**config.mk**
```make
export PLATFORM = ihp-sg13g2
export DESIGN_NAME = axi_rw_arbiter
export DESIGN_NICKNAME = d
export VERILOG_FILES = /design/src/rtl/axi_rw_arbiter_pkg.sv /design/src/rtl/axi_burst_addr_gen.sv /design/src/rtl/axi_rw_arbiter.sv
export SDC_FILE = /design/constraint.sdc
export NUM_CORES = 1
export LEC_CHECK = 0
export BUFFER_PORTS_ARGS = -buffer_cell sg13g2_buf_2
export CAP_MARGIN = 15
export CORE_UTILIZATION = 50
export CTS_CLUSTER_DIAMETER = 200
export CTS_CLUSTER_SIZE = 7
export DETAILED_ROUTE_END_ITERATION = 7
export GPL_ROUTABILITY_DRIVEN = 0
export PLACE_DENSITY = 0.86
export SETUP_SLACK_MARGIN = 0.2
export SYNTH_ARGS = -nofsm -noshare
export SYNTH_HDL_FRONTEND = slang
export SYNTH_SLANG_ARGS = --single-unit
export TNS_END_PERCENT = 10
```
**constraint.sdc**
```tcl
create_clock -name clk -period 2.1 [get_ports clk]
set_input_delay 0.525 -clock clk [delete_from_list [all_inputs] [get_ports clk]]
set_output_delay 0.525 -clock clk [all_outputs]
set_load 0.02 [all_outputs]
```
**src/rtl/axi_rw_arbiter_pkg.sv**
```systemverilog
// Shared definitions for the AXI read/write burst arbiter: FSM encodings,
// grant encoding, width constants and the per-burst address increment.
package axi_rw_arbiter_pkg;

  localparam int AXI_ADDR_W = 30;
  localparam int AXLEN_W    = 8;

  typedef enum logic [2:0] {
    ST_IDLE     = 3'd0,
    ST_WR_START = 3'd1,
    ST_WR_BUSY  = 3'd2,
    ST_RD_START = 3'd3,
    ST_RD_BUSY  = 3'd4
  } arb_state_e;

  typedef enum logic {
    GNT_WR = 1'b0,
    GNT_RD = 1'b1
  } grant_e;

  // Bytes covered by one burst of (len+1) beats.
  function automatic int burst_incr(input int len, input int beat_bytes);
    return (len + 1) * beat_bytes;
  endfunction

endpackage

```
**src/rtl/axi_burst_addr_gen.sv**
```systemverilog
// Per-direction burst address pointer: advances on done, wraps inside its
// region, and defers a clear that arrives while a burst is in flight.
module axi_burst_addr_gen
  import axi_rw_arbiter_pkg::*;
#(
  parameter int                ADDR_W   = AXI_ADDR_W,
  parameter int                INCR     = 2048,
  parameter logic [ADDR_W-1:0] BEG_ADDR = '0,
  parameter logic [ADDR_W-1:0] END_ADDR = '0
) (
  input  logic              clk,
  input  logic              rst,
  input  logic              active_i,
  input  logic              clr_i,
  input  logic              done_i,
  output logic [ADDR_W-1:0] addr_o
);

  localparam logic [ADDR_W+1:0] INCR_X = (ADDR_W+2)'(INCR);
  localparam logic [ADDR_W+1:0] END_X  = {2'b00, END_ADDR};

  logic [ADDR_W-1:0] addr_q, addr_d;
  logic              pend_q, pend_d;
  logic [ADDR_W+1:0] nxt, nxt_end;
  logic [ADDR_W-1:0] adv;

  // The following burst must still fit below END_ADDR, otherwise rewind.
  assign nxt     = {2'b00, addr_q} + INCR_X;
  assign nxt_end = nxt + INCR_X;
  assign adv     = (nxt_end > END_X) ? BEG_ADDR : nxt[ADDR_W-1:0];

  always_comb begin
    addr_d = addr_q;
    pend_d = pend_q;
    if (done_i) begin
      addr_d = (clr_i || pend_q) ? BEG_ADDR : adv;
      pend_d = 1'b0;
    end else if (clr_i) begin
      if (active_i) pend_d = 1'b1;
      else          addr_d = BEG_ADDR;
    end
  end

  always_ff @(posedge clk) begin
    if (rst) begin
      addr_q <= BEG_ADDR;
      pend_q <= 1'b0;
    end else begin
      addr_q <= addr_d;
      pend_q <= pend_d;
    end
  end

  assign addr_o = addr_q;

endmodule

```
**src/rtl/axi_rw_arbiter.sv**
```systemverilog
// Schedules one AXI4 port between the burst write and burst read masters.
// Round-robin by default; define RW_ARB_RD_PRIO_EN for fixed read priority.
module axi_rw_arbiter
  import axi_rw_arbiter_pkg::*;
#(
  parameter int                 ADDR_W      = AXI_ADDR_W,
  parameter logic [AXLEN_W-1:0] BURST_LEN   = 8'd255,
  parameter int                 BEAT_BYTES  = 8,
  parameter logic [ADDR_W-1:0]  WR_BEG_ADDR = 30'd0,
  parameter logic [ADDR_W-1:0]  WR_END_ADDR = 30'd1048576,
  parameter logic [ADDR_W-1:0]  RD_BEG_ADDR = 30'd0,
  parameter logic [ADDR_W-1:0]  RD_END_ADDR = 30'd1048576
) (
  input  logic               clk,
  input  logic               rst,
  input  logic               wr_req,
  input  logic               wr_addr_clr,
  input  logic               rd_req,
  input  logic               rd_addr_clr,
  input  logic               wr_ready,
  input  logic               wr_done,
  input  logic               rd_ready,
  input  logic               rd_done,
  output logic               wr_start,
  output logic [ADDR_W-1:0]  wr_addr,
  output logic [AXLEN_W-1:0] wr_len,
  output logic               rd_start,
  output logic [ADDR_W-1:0]  rd_addr,
  output logic [AXLEN_W-1:0] rd_len,
  output logic               busy
);

  localparam int INCR = burst_incr(int'(BURST_LEN), BEAT_BYTES);

  arb_state_e state_q, state_d;
  logic       wr_vld, rd_vld, pick_rd;
  logic       wr_start_q, rd_start_q;

  // A master that is not ready is simply not a candidate this cycle.
  assign wr_vld = wr_req & wr_ready;
  assign rd_vld = rd_req & rd_ready;

`ifdef RW_ARB_RD_PRIO_EN
  assign pick_rd = rd_vld;
`else
  grant_e last_grant_q, last_grant_d;

  assign pick_rd = rd_vld & (~wr_vld | (last_grant_q == GNT_WR));

  always_comb begin
    last_grant_d = last_grant_q;
    if (state_q == ST_IDLE && (wr_vld || rd_vld))
      last_grant_d = pick_rd ? GNT_RD : GNT_WR;
  end

  always_ff @(posedge clk) begin
    if (rst) last_grant_q <= GNT_WR;
    else     last_grant_q <= last_grant_d;
  end
`endif

  always_comb begin
    state_d = state_q;
    case (state_q)
      ST_IDLE: begin
        if (pick_rd)     state_d = ST_RD_START;
        else if (wr_vld) state_d = ST_WR_START;
      end
      ST_WR_START: state_d = ST_WR_BUSY;
      ST_WR_BUSY:  if (wr_done) state_d = ST_IDLE;
      ST_RD_START: state_d = ST_RD_BUSY;
      ST_RD_BUSY:  if (rd_done) state_d = ST_IDLE;
      default:     state_d = ST_IDLE;
    endcase
  end

  always_ff @(posedge clk) begin
    if (rst) begin
      state_q    <= ST_IDLE;
      wr_start_q <= 1'b0;
      rd_start_q <= 1'b0;
    end else begin
      state_q    <= state_d;
      wr_start_q <= (state_d == ST_WR_START);
      rd_start_q <= (state_d == ST_RD_START);
    end
  end

  axi_burst_addr_gen #(
    .ADDR_W   (ADDR_W),
    .INCR     (INCR),
    .BEG_ADDR (WR_BEG_ADDR),
    .END_ADDR (WR_END_ADDR)
  ) u_wr_addr (
    .clk      (clk),
    .rst      (rst),
    .active_i (state_q == ST_WR_START || state_q == ST_WR_BUSY),
    .clr_i    (wr_addr_clr),
    .done_i   (wr_done && state_q == ST_WR_BUSY),
    .addr_o   (wr_addr)
  );

  axi_burst_addr_gen #(
    .ADDR_W   (ADDR_W),
    .INCR     (INCR),
    .BEG_ADDR (RD_BEG_ADDR),
    .END_ADDR (RD_END_ADDR)
  ) u_rd_addr (
    .clk      (clk),
    .rst      (rst),
    .active_i (state_q == ST_RD_START || state_q == ST_RD_BUSY),
    .clr_i    (rd_addr_clr),
    .done_i   (rd_done && state_q == ST_RD_BUSY),
    .addr_o   (rd_addr)
  );

  assign wr_start = wr_start_q;
  assign rd_start = rd_start_q;
  assign wr_len   = BURST_LEN;
  assign rd_len   = BURST_LEN;
  assign busy     = (state_q != ST_IDLE);

endmodule

```
==> impl_metrics.yaml, run 1 <==
route:
  wl_metal2_um: 3151
  dr_total_vias: 1396
  highest_layer: "Metal4"
  metal3WireLength_um: 2529
  avgRoutedWirePerCell_um: 19.23
  drtIter0Drc: 63
  drcViolationCount: 0
  wl_metal4_um: 29
  antenna_left: 0
  viasPerCell: 4.700
  dr.pass1.iters: 4
  wl_um: 5710
worst_hold_path:
  worstHoldPathType: "register to register"
worst_setup_path:
  cpLargestDelayFamily: "simple AND/OR/NAND/NOR gates"
  r2r_start: "state_q[2]"
  crit_buf_inv: 1
  crit_required_ns: 1.57
  arrival_ns: 0.92
  cp_slowest_cell: "dfrbpq_1"
  r2r-end: "u_wr_addr.addr_o[12]"
  start_kind: "register"
  r2r_slack_ns: 0.79
  critical_path_cell_count: 3
  critPathMaxStageDelay_ns: 0.25
  endpoint: "busy"
  crit_start: "state_q[1]"
  cp_max_fo: 7
  reg2regPathDepth: 6
  path_class: "register to output pin"
  worstPathCellList: "nor2_2, nand2_1, buf_2"
  crit_path_end_kind: "output pin"
power_and_ir_drop:
  power_density_mw_per_mm2: 279.4
  peakVddDrop_mv: 2.343
  total_power_mw: 1.003
  p_leak_nw: 152.1
timing:
  slew_violations: 0
  tns_ns: 0
  fin_ws_ns: 0.6507
  skew_ns: 0.003416
  slew_headroom_pct: 82.00
  finalSetupViolCount: 0
  rsz0062_at_grt: "false"
  tightest_slew_ns: 0.4513
  finalHoldViolCount: 0
  period_minus_slack_ns: 1.449
  drv_fanout: 0
  fin_crit_sh_pct: 69.01
  max_freq_mhz: 690.0
clocking:
  clk_latency_ns: 0.20
  tritoncts: "done"
  clk_path_buf_depth: 2
  clock_sinks: 26
  cts_setup_buffers: 0
  holdBufCountCts: 0
  clk_pin_slew_worst_paths_ns: 0.05
  root_buffer: "buf_4"
  cts_htree_levels: 2
  cts_resized: 0
  cts_buffers: 5
synthesis:
  avgSynthCellArea_sq_um: 13.27
  synthTopCellsByArea: "dfrbpq_1, buf_1, o21ai_1"
  synth_common_cells: "buf_1, dfrbpq_1, o21ai_1"
  yosysMostFrequentCell: "buf_1"
  netlist.top_cell.by_area: "dfrbpq_1"
  synthesis.area_sq_mm: 0.003106
  ys_ff_latch: 26
  ys.flop_type: "dfrbpq_1"
  ys_types: 31
  syn_inst: 234
  synth_top_area_share_pct: 41.01
  yosys_warnings: 1
  synth_seq_area_share_pct: 41.01
floorplanning:
  die_h_um: 113.8
  die_x_um: 113.8
  tap-cell-count: 0
  core_sq_mm: 0.005915
  num_rows: 20
  dieArea_sq_mm: 0.01296
  ioPinCount: 89
  initial_core_util_pct: 52.52
place:
  pre_cts_ws_ns: 0.6066
  port_buffers: 30
  hpwl_um: 4766
run:
  max_cap_viol_count: 0
grt:
  grt_max_degree: 9
  grt_pass1_wl_um: 8978
  grtUsageTotal_pct: 6.245
  grt-ovfl-total: 0
  antenna_found_initial: 0
  grt_pass1_vias: 1479
cells_and_area:
  drive_gt1_share_pct: 13.80
  n_fill_cell: 354
  syn_to_final_growth_pct: 15.54
  final_net_count: 307
  n_antenna_cell: 0
status:
  status: "finished clean"
## worst min-delay path by stage
stage	startpoint	to	slack (ns)	depth (start not counted)
4_1_cts	u_rd_addr.pend_q	u_rd_addr.pend_q	0.31	2
2_1_floorplan	u_rd_addr.pend_q	u_rd_addr.pend_q	0.27	2
5_1_grt	u_rd_addr.pend_q	u_rd_addr.pend_q	0.33	2
6_report	u_rd_addr.pend_q	u_rd_addr.pend_q	0.31	2
3_5_place_dp	u_rd_addr.pend_q	u_rd_addr.pend_q	0.30	2
3_3_place_gp	u_rd_addr.pend_q	u_rd_addr.pend_q	0.28	2
## per-layer routing
layer,vias to the layer above,global-route usage (%)
Metal1,797,-
Metal2,587,15.75
Metal3,12,9.906
Metal4,0,0
Metal5,-,0
## cell usage in the layout, fill, tap and decap left out, types with 2 or more instances in the layout
| cell | instances |
|---|---|
| tielo | 42 |
| tiehi | 42 |
| buf_2 | 30 |
| dfrbpq_1 | 26 |
| o21ai_1 | 22 |
| a21oi_1 | 21 |
| nor2_1 | 17 |
| inv_1 | 14 |
| nand2_1 | 13 |
| nand3_1 | 10 |
| buf_1 | 8 |
| nand4_1 | 7 |
| nor2b_1 | 6 |
| nor3_1 | 5 |
| a221oi_1 | 5 |
| buf_4 | 5 |
| nand2b_1 | 4 |
| nand3b_1 | 3 |
| a22oi_1 | 2 |
| nor2b_2 | 2 |
| or3_1 | 2 |
| and2_1 | 2 |
| and3_1 | 2 |
## metrics by stage
stage	cell area [sq um]	hold slack, ns	std cells	utilization (%)
global route	3589	0.3293	297	60.67
finish	3589	0.3073	297	60.67
CTS	3589	0.3099	297	60.67
floorplan	3701	0.2705	316	-
detailed placement	3505	0.2970	290	59.26
global placement	3505	0.2803	290	59.26
## worst reg2reg max path, delay by kind of cell, from the launching register on
kind	cells	stage delay (ns)
buffers and inverters	1	0.15
AO/OA/AOI/OAI	4	0.68
AND/OR/NAND/NOR	1	0.10
flip-flops	1	0.24
## report_power, final
| group | switching (mW) | internal (mW) |
|---|---|---|
| sequential | 0.00685 | 0.681 |
| combinational | 0.0911 | 0.0274 |
| clock | 0.105 | 0.0909 |
## cells by family after synthesis
family,Yosys count,synth area share [%]
xor+xnor,1,0.4673
buf+inv,76,19.04
other cells,2,0.4673
compound gates,52,16.47
simple gates,77,22.55
flops,26,41.01
## layout make-up
type / count / area, sq um / area share (%)
inverters: 12 / 65.32 / 1.820
multi-input cells: 130 / 1227 / 34.18
repair buffers: 38 / 330.2 / 9.201
clock inverters: 2 / 10.89 / 0.3033
flip-flops and latches: 26 / 1274 / 35.49
clock buffers: 5 / 72.58 / 2.022
tie cells: 84 / 609.6 / 16.99
## registers in the layout, indices dropped and copies added, names as in the netlist
signal            flops
wr_start              1
rd_start              1
last_grant_q          1
u_rd_addr.pend_q      1
u_wr_addr.pend_q      1
u_wr_addr.addr_o      9
u_rd_addr.addr_o      9
state_q               3
(Power assumes the default switching activity.)
==> run 2, diff against run 1 <==
--- a/config.mk
+++ b/config.mk
@@ -7,12 +7,12 @@
 export LEC_CHECK = 0
 export BUFFER_PORTS_ARGS = -buffer_cell sg13g2_buf_2
 export CAP_MARGIN = 15
-export CORE_UTILIZATION = 50
+export CORE_UTILIZATION = 46
 export CTS_CLUSTER_DIAMETER = 200
 export CTS_CLUSTER_SIZE = 7
 export DETAILED_ROUTE_END_ITERATION = 7
 export GPL_ROUTABILITY_DRIVEN = 0
-export PLACE_DENSITY = 0.86
+export PLACE_DENSITY = 0.8
 export SETUP_SLACK_MARGIN = 0.2
 export SYNTH_ARGS = -nofsm -noshare
 export SYNTH_HDL_FRONTEND = slang
==> constraint.sdc (replaced) <==
create_clock -name clk -period 1.5 [get_ports clk]
set_input_delay 0.375 -clock clk [delete_from_list [all_inputs] [get_ports clk]]
set_output_delay 0.375 -clock clk [all_outputs]
set_load 0.02 [all_outputs]
==> impl_metrics.yaml, run 2 (synthesis results as in run 1) <==
status:
  status: "finished clean"
run:
  max_cap_viol_count: 0
worst_setup_path:
  reg2regPathDepth: 6
  arrival_ns: 0.84
  worstPathCellList: "nor2_2, nand2_2, buf_2"
  cpLargestDelayFamily: "simple AND/OR/NAND/NOR gates"
  crit_buf_inv: 1
  path_class: "register to output pin"
  crit_required_ns: 1.12
  crit_path_end_kind: "output pin"
  critical_path_cell_count: 3
  critPathMaxStageDelay_ns: 0.25
  cp_max_fo: 7
  cp_slowest_cell: "dfrbpq_1"
  start_kind: "register"
floorplanning:
  tap-cell-count: 0
  core_sq_mm: 0.006477
  dieArea_sq_mm: 0.01373
  initial_core_util_pct: 47.96
  die_h_um: 117.2
  ioPinCount: 89
  num_rows: 21
  die_x_um: 117.2
timing:
  tightest_slew_ns: 0.2550
  tns_ns: 0
  finalSetupViolCount: 0
  fin_crit_sh_pct: 81.32
  skew_ns: 0.003466
  slew_headroom_pct: 89.83
  drv_fanout: 0
  max_freq_mhz: 819.9
  rsz0062_at_grt: "false"
  slew_violations: 0
  period_minus_slack_ns: 1.220
  finalHoldViolCount: 0
route:
  avgRoutedWirePerCell_um: 19.93
  dr.pass1.iters: 4
  highest_layer: "Metal4"
  wl_um: 5960
  viasPerCell: 4.739
  metal3WireLength_um: 2499
  drtIter0Drc: 79
  wl_metal4_um: 83
  antenna_left: 0
  dr_total_vias: 1417
  drcViolationCount: 0
  wl_metal2_um: 3377
place:
  hpwl_um: 4921
  port_buffers: 30
worst_hold_path:
  worstHoldPathType: "register to register"
  hold_path_depth: 2
cells_and_area:
  final_net_count: 309
  syn_to_final_growth_pct: 16.18
  layout_common_cells: "tielo, tiehi, buf_2"
  multi_input_area_sq_mm: 0.001230
  n_antenna_cell: 0
  n_fill_cell: 383
  seq_area_sq_mm: 0.001274
  drive_gt1_share_pct: 14.38
grt:
  grt-ovfl-total: 0
  grtUsageTotal_pct: 5.866
  grt_pass1_wl_um: 9000
  grt_pass1_vias: 1430
  antenna_found_initial: 0
  grt_max_degree: 9
clocking:
  cts_setup_buffers: 0
  cts_buffers: 5
  clk_path_buf_depth: 2
  clk_pin_slew_worst_paths_ns: 0.05
  cts_htree_levels: 2
  holdBufCountCts: 0
  tritoncts: "done"
  cts_resized: 0
  clock_sinks: 26
  root_buffer: "buf_4"
  clk_latency_ns: 0.20
power_and_ir_drop:
  p_leak_nw: 187.7
  total_power_mw: 1.414
  power_density_mw_per_mm2: 391.9
  peakVddDrop_mv: 2.481
run 2: cell types whose count changed in the layout (fill, tap and decap cells not counted):
cell and delta:
buf_1 +1, buf_2 +1, nand2_1 -1, nand2_2 +1
run 2: layer usage:
layer   vias up  GRT usage (%)
Metal1      798              -
Metal2      599          15.54
Metal3       20          8.808
Metal4        0              0
Metal5        -              0
run 2: metrics by stage:
step                      hold WS [ns]  worst slack [ns]  instance area (sq um)  instances  util, %
after floorplan                 0.2705            0.3910                   3701        316        -
after global placement          0.2894            0.2656                   3522        292    54.37
after global routing            0.3342            0.2159                   3609        299    55.71
after detailed placement        0.2879            0.2469                   3522        292    54.37
after CTS                       0.3012            0.2155                   3605        299    55.66
final                           0.3006            0.2803                   3609        299    55.71
run 2: report_power, final:
group	total [mW]	switching [mW]	internal, mW
combinational	0.170	0.129	0.0402
sequential	0.963	0.00944	0.954
clock	0.282	0.154	0.127
total	1.41	0.293	1.12
run 2: path summary, 6_finish.rpt:
| path | from | end | slack (ns) |
|---|---|---|---|
| worst max-delay path | state_q[1] | busy | 0.28 |
| worst min-delay path | u_rd_addr.pend_q | u_rd_addr.pend_q | 0.30 |
| worst max register to register | state_q[1] | u_rd_addr.addr_o[13] | 0.35 |
| worst min register to register | u_rd_addr.pend_q | u_rd_addr.pend_q | 0.30 |
run 2: final cells by class:
cell class	instances	area share (%)
Clock buffer	5	2.011
Clock inverter	2	0.3017
Inverter	12	1.810
Multi-Input combinational cell	130	34.09
Sequential cell	26	35.29
Tie cell	84	16.89
Timing Repair Buffer	40	9.603
run 2: worst register-to-register path, stage delays in order (launching register included):
cell and delay (ns):
dfrbpq_1 0.25, nor2_2 0.16, nand4_1 0.18, buf_1 0.16, a221oi_1 0.12, o21ai_1 0.08
a21oi_1 0.07
==> run 3, diff against run 2 <==
--- a/config.mk
+++ b/config.mk
@@ -5,9 +5,10 @@
 export SDC_FILE = /design/constraint.sdc
 export NUM_CORES = 1
 export LEC_CHECK = 0
+export ABC_AREA = 1
 export BUFFER_PORTS_ARGS = -buffer_cell sg13g2_buf_2
 export CAP_MARGIN = 15
-export CORE_UTILIZATION = 46
+export CORE_UTILIZATION = 45
 export CTS_CLUSTER_DIAMETER = 200
 export CTS_CLUSTER_SIZE = 7
 export DETAILED_ROUTE_END_ITERATION = 7
==> constraint.sdc (replaced) <==
create_clock -name clk -period 1.3 [get_ports clk]
set_input_delay 0.325 -clock clk [delete_from_list [all_inputs] [get_ports clk]]
set_output_delay 0.325 -clock clk [all_outputs]
set_load 0.02 [all_outputs]
==> impl_metrics.yaml, run 3 <==
clocking:
  tritoncts: "done"
  root_buffer: "buf_4"
  clk_path_buf_depth: 2
  clock_sinks: 26
  cts_buffers: 5
  cts_htree_levels: 2
  holdBufCountCts: 0
  clk_latency_ns: 0.19
  clk_pin_slew_worst_paths_ns: 0.05
synthesis:
  yosysMostFrequentCell: "buf_1"
  synth_top_area_share_pct: 43.66
  synth_seq_area_share_pct: 43.66
  netlist.top_cell.by_area: "dfrbpq_1"
  synthTopCellsByArea: "dfrbpq_1, buf_1, nand2_1"
  synth_common_cells: "buf_1, nand2_1, dfrbpq_1"
  avgSynthCellArea_sq_um: 12.80
  syn_inst: 228
  ys_types: 25
  synthesis.area_sq_mm: 0.002918
  ys.flop_type: "dfrbpq_1"
  yosys_warnings: 1
  ys_ff_latch: 26
worst_setup_path:
  crit_path_end_kind: "register"
  crit_required_ns: 1.37
  start_kind: "register"
  path_class: "register to register"
  r2r_slack_ns: 0.20
  cp_max_fo: 7
  arrival_ns: 1.17
route:
  metal3WireLength_um: 2400
  highest_layer: "Metal5"
  wl_metal2_um: 3093
  dr.pass1.iters: 4
  viasPerCell: 4.299
  drtIter0Drc: 36
  dr_total_vias: 1307
  drcViolationCount: 0
  wl_metal4_um: 30
  avgRoutedWirePerCell_um: 18.19
  antenna_left: 0
  wl_um: 5529
cells_and_area:
  fin_area_sq_mm: 0.003645
  syn_to_final_growth_pct: 24.94
  n_antenna_cell: 0
  n_fill_cell: 357
  layout_common_cells: "tielo, tiehi, nand2_1"
  fin_util_pct: 60.15
  instances_no_fill: 304
  drive_gt1_share_pct: 20.72
  final_net_count: 314
grt:
  grt_pass1_wl_um: 8496
  grtUsageTotal_pct: 5.591
  grt_pass1_vias: 1391
  antenna_found_initial: 0
  grt-ovfl-total: 0
  grt_max_degree: 9
timing:
  slew_headroom_pct: 93.10
  fin_hold_ws_ns: 0.2998
  tns_ns: 0
  finalHoldViolCount: 0
  rsz0062_at_grt: "true"
  drv_fanout: 0
  period_minus_slack_ns: 1.096
  max_freq_mhz: 912.3
  finalSetupViolCount: 0
  tightest_slew_ns: 0.1731
  fin_crit_sh_pct: 84.32
  slew_violations: 0
  fin_ws_ns: 0.2039
  skew_ns: 0.004714
power_and_ir_drop:
  p_leak_nw: 159.6
  power_density_mw_per_mm2: 439.9
  total_power_mw: 1.603
  peakVddDrop_mv: 3.831
place:
  hpwl_um: 4490
  dpl-instance-area_sq_mm: 0.003398
  placed_cells: 286
  port_buffers: 30
  pre_cts_ws_ns: 0.03995
floorplanning:
  tap-cell-count: 0
  num_rows: 20
  core_sq_mm: 0.006060
  initial_core_util_pct: 48.14
  dieArea_sq_mm: 0.01334
  ioPinCount: 89
  die_x_um: 115.5
  die_h_um: 115.5
run:
  max_cap_viol_count: 0
status:
  status: "finished clean"
worst_hold_path:
  worstHoldPathType: "input port to register"
## run 3: worst max-delay path, cell delays in order, from the launching register on
cell,delay [ns]
dfrbpq_2,0.21
nand3b_1,0.13
buf_2,0.12
buf_8,0.08
nor4_2,0.12
buf_4,0.14
nand2_2,0.06
buf_1,0.07
a21oi_1,0.06
## run 3: worst paths after layout
check,from,to,cells after the start
setup reg to reg,state_q[0],u_rd_addr.addr_o[11],8
hold / removal,rd_done,u_rd_addr.pend_q,2
hold reg to reg,u_wr_addr.pend_q,u_wr_addr.pend_q,2
setup / recovery,state_q[0],u_rd_addr.addr_o[11],8
## run 3: area by class of cell
| cell class | count | area, sq um | share of cell area [%] |
|---|---|---|---|
| clock inverter | 2 | 10.89 | 0.2987 |
| inverter | 20 | 117.9 | 3.235 |
| timing repair buffer | 47 | 420.9 | 11.55 |
| multi-input combinational | 120 | 1123 | 30.81 |
| tie | 84 | 609.6 | 16.72 |
| clock buffer | 5 | 72.58 | 1.991 |
| sequential | 26 | 1290 | 35.39 |
## run 3: logic make-up (layout without fill, tap and decap cells)
group                  count (synthesis)  count (layout)  share of synthesized area [%]
XOR/XNOR                               7               7                          3.483
AND/OR/NAND/NOR                       89              89                          25.62
buffers and inverters                 80              74                          18.72
AO/OA/AOI/OAI                         24              24                          8.022
flip-flops                            26              26                          43.66
other                                  2              84                         0.4975
## run 3: report_power, final
group / switching [mW] / total, mW / internal, mW
Combinational: 0.142 / 0.181 / 0.0393
Clock: 0.167 / 0.314 / 0.147
Sequential: 0.00723 / 1.11 / 1.10
## run 3: layer usage
| metal | track usage [%] | vias up |
|---|---|---|
| Metal2 | 14.50 | 536 |
| Metal4 | 0 | 2 |
| Metal1 | - | 755 |
| Metal5 | 0 | - |
| Metal3 | 8.619 | 14 |
## run 3: what timing repair did
action,in CTS,in global routing
setup endpoints to repair,17,19
resized for setup,6,16
setup buffers,5,6
pin swaps,1,4
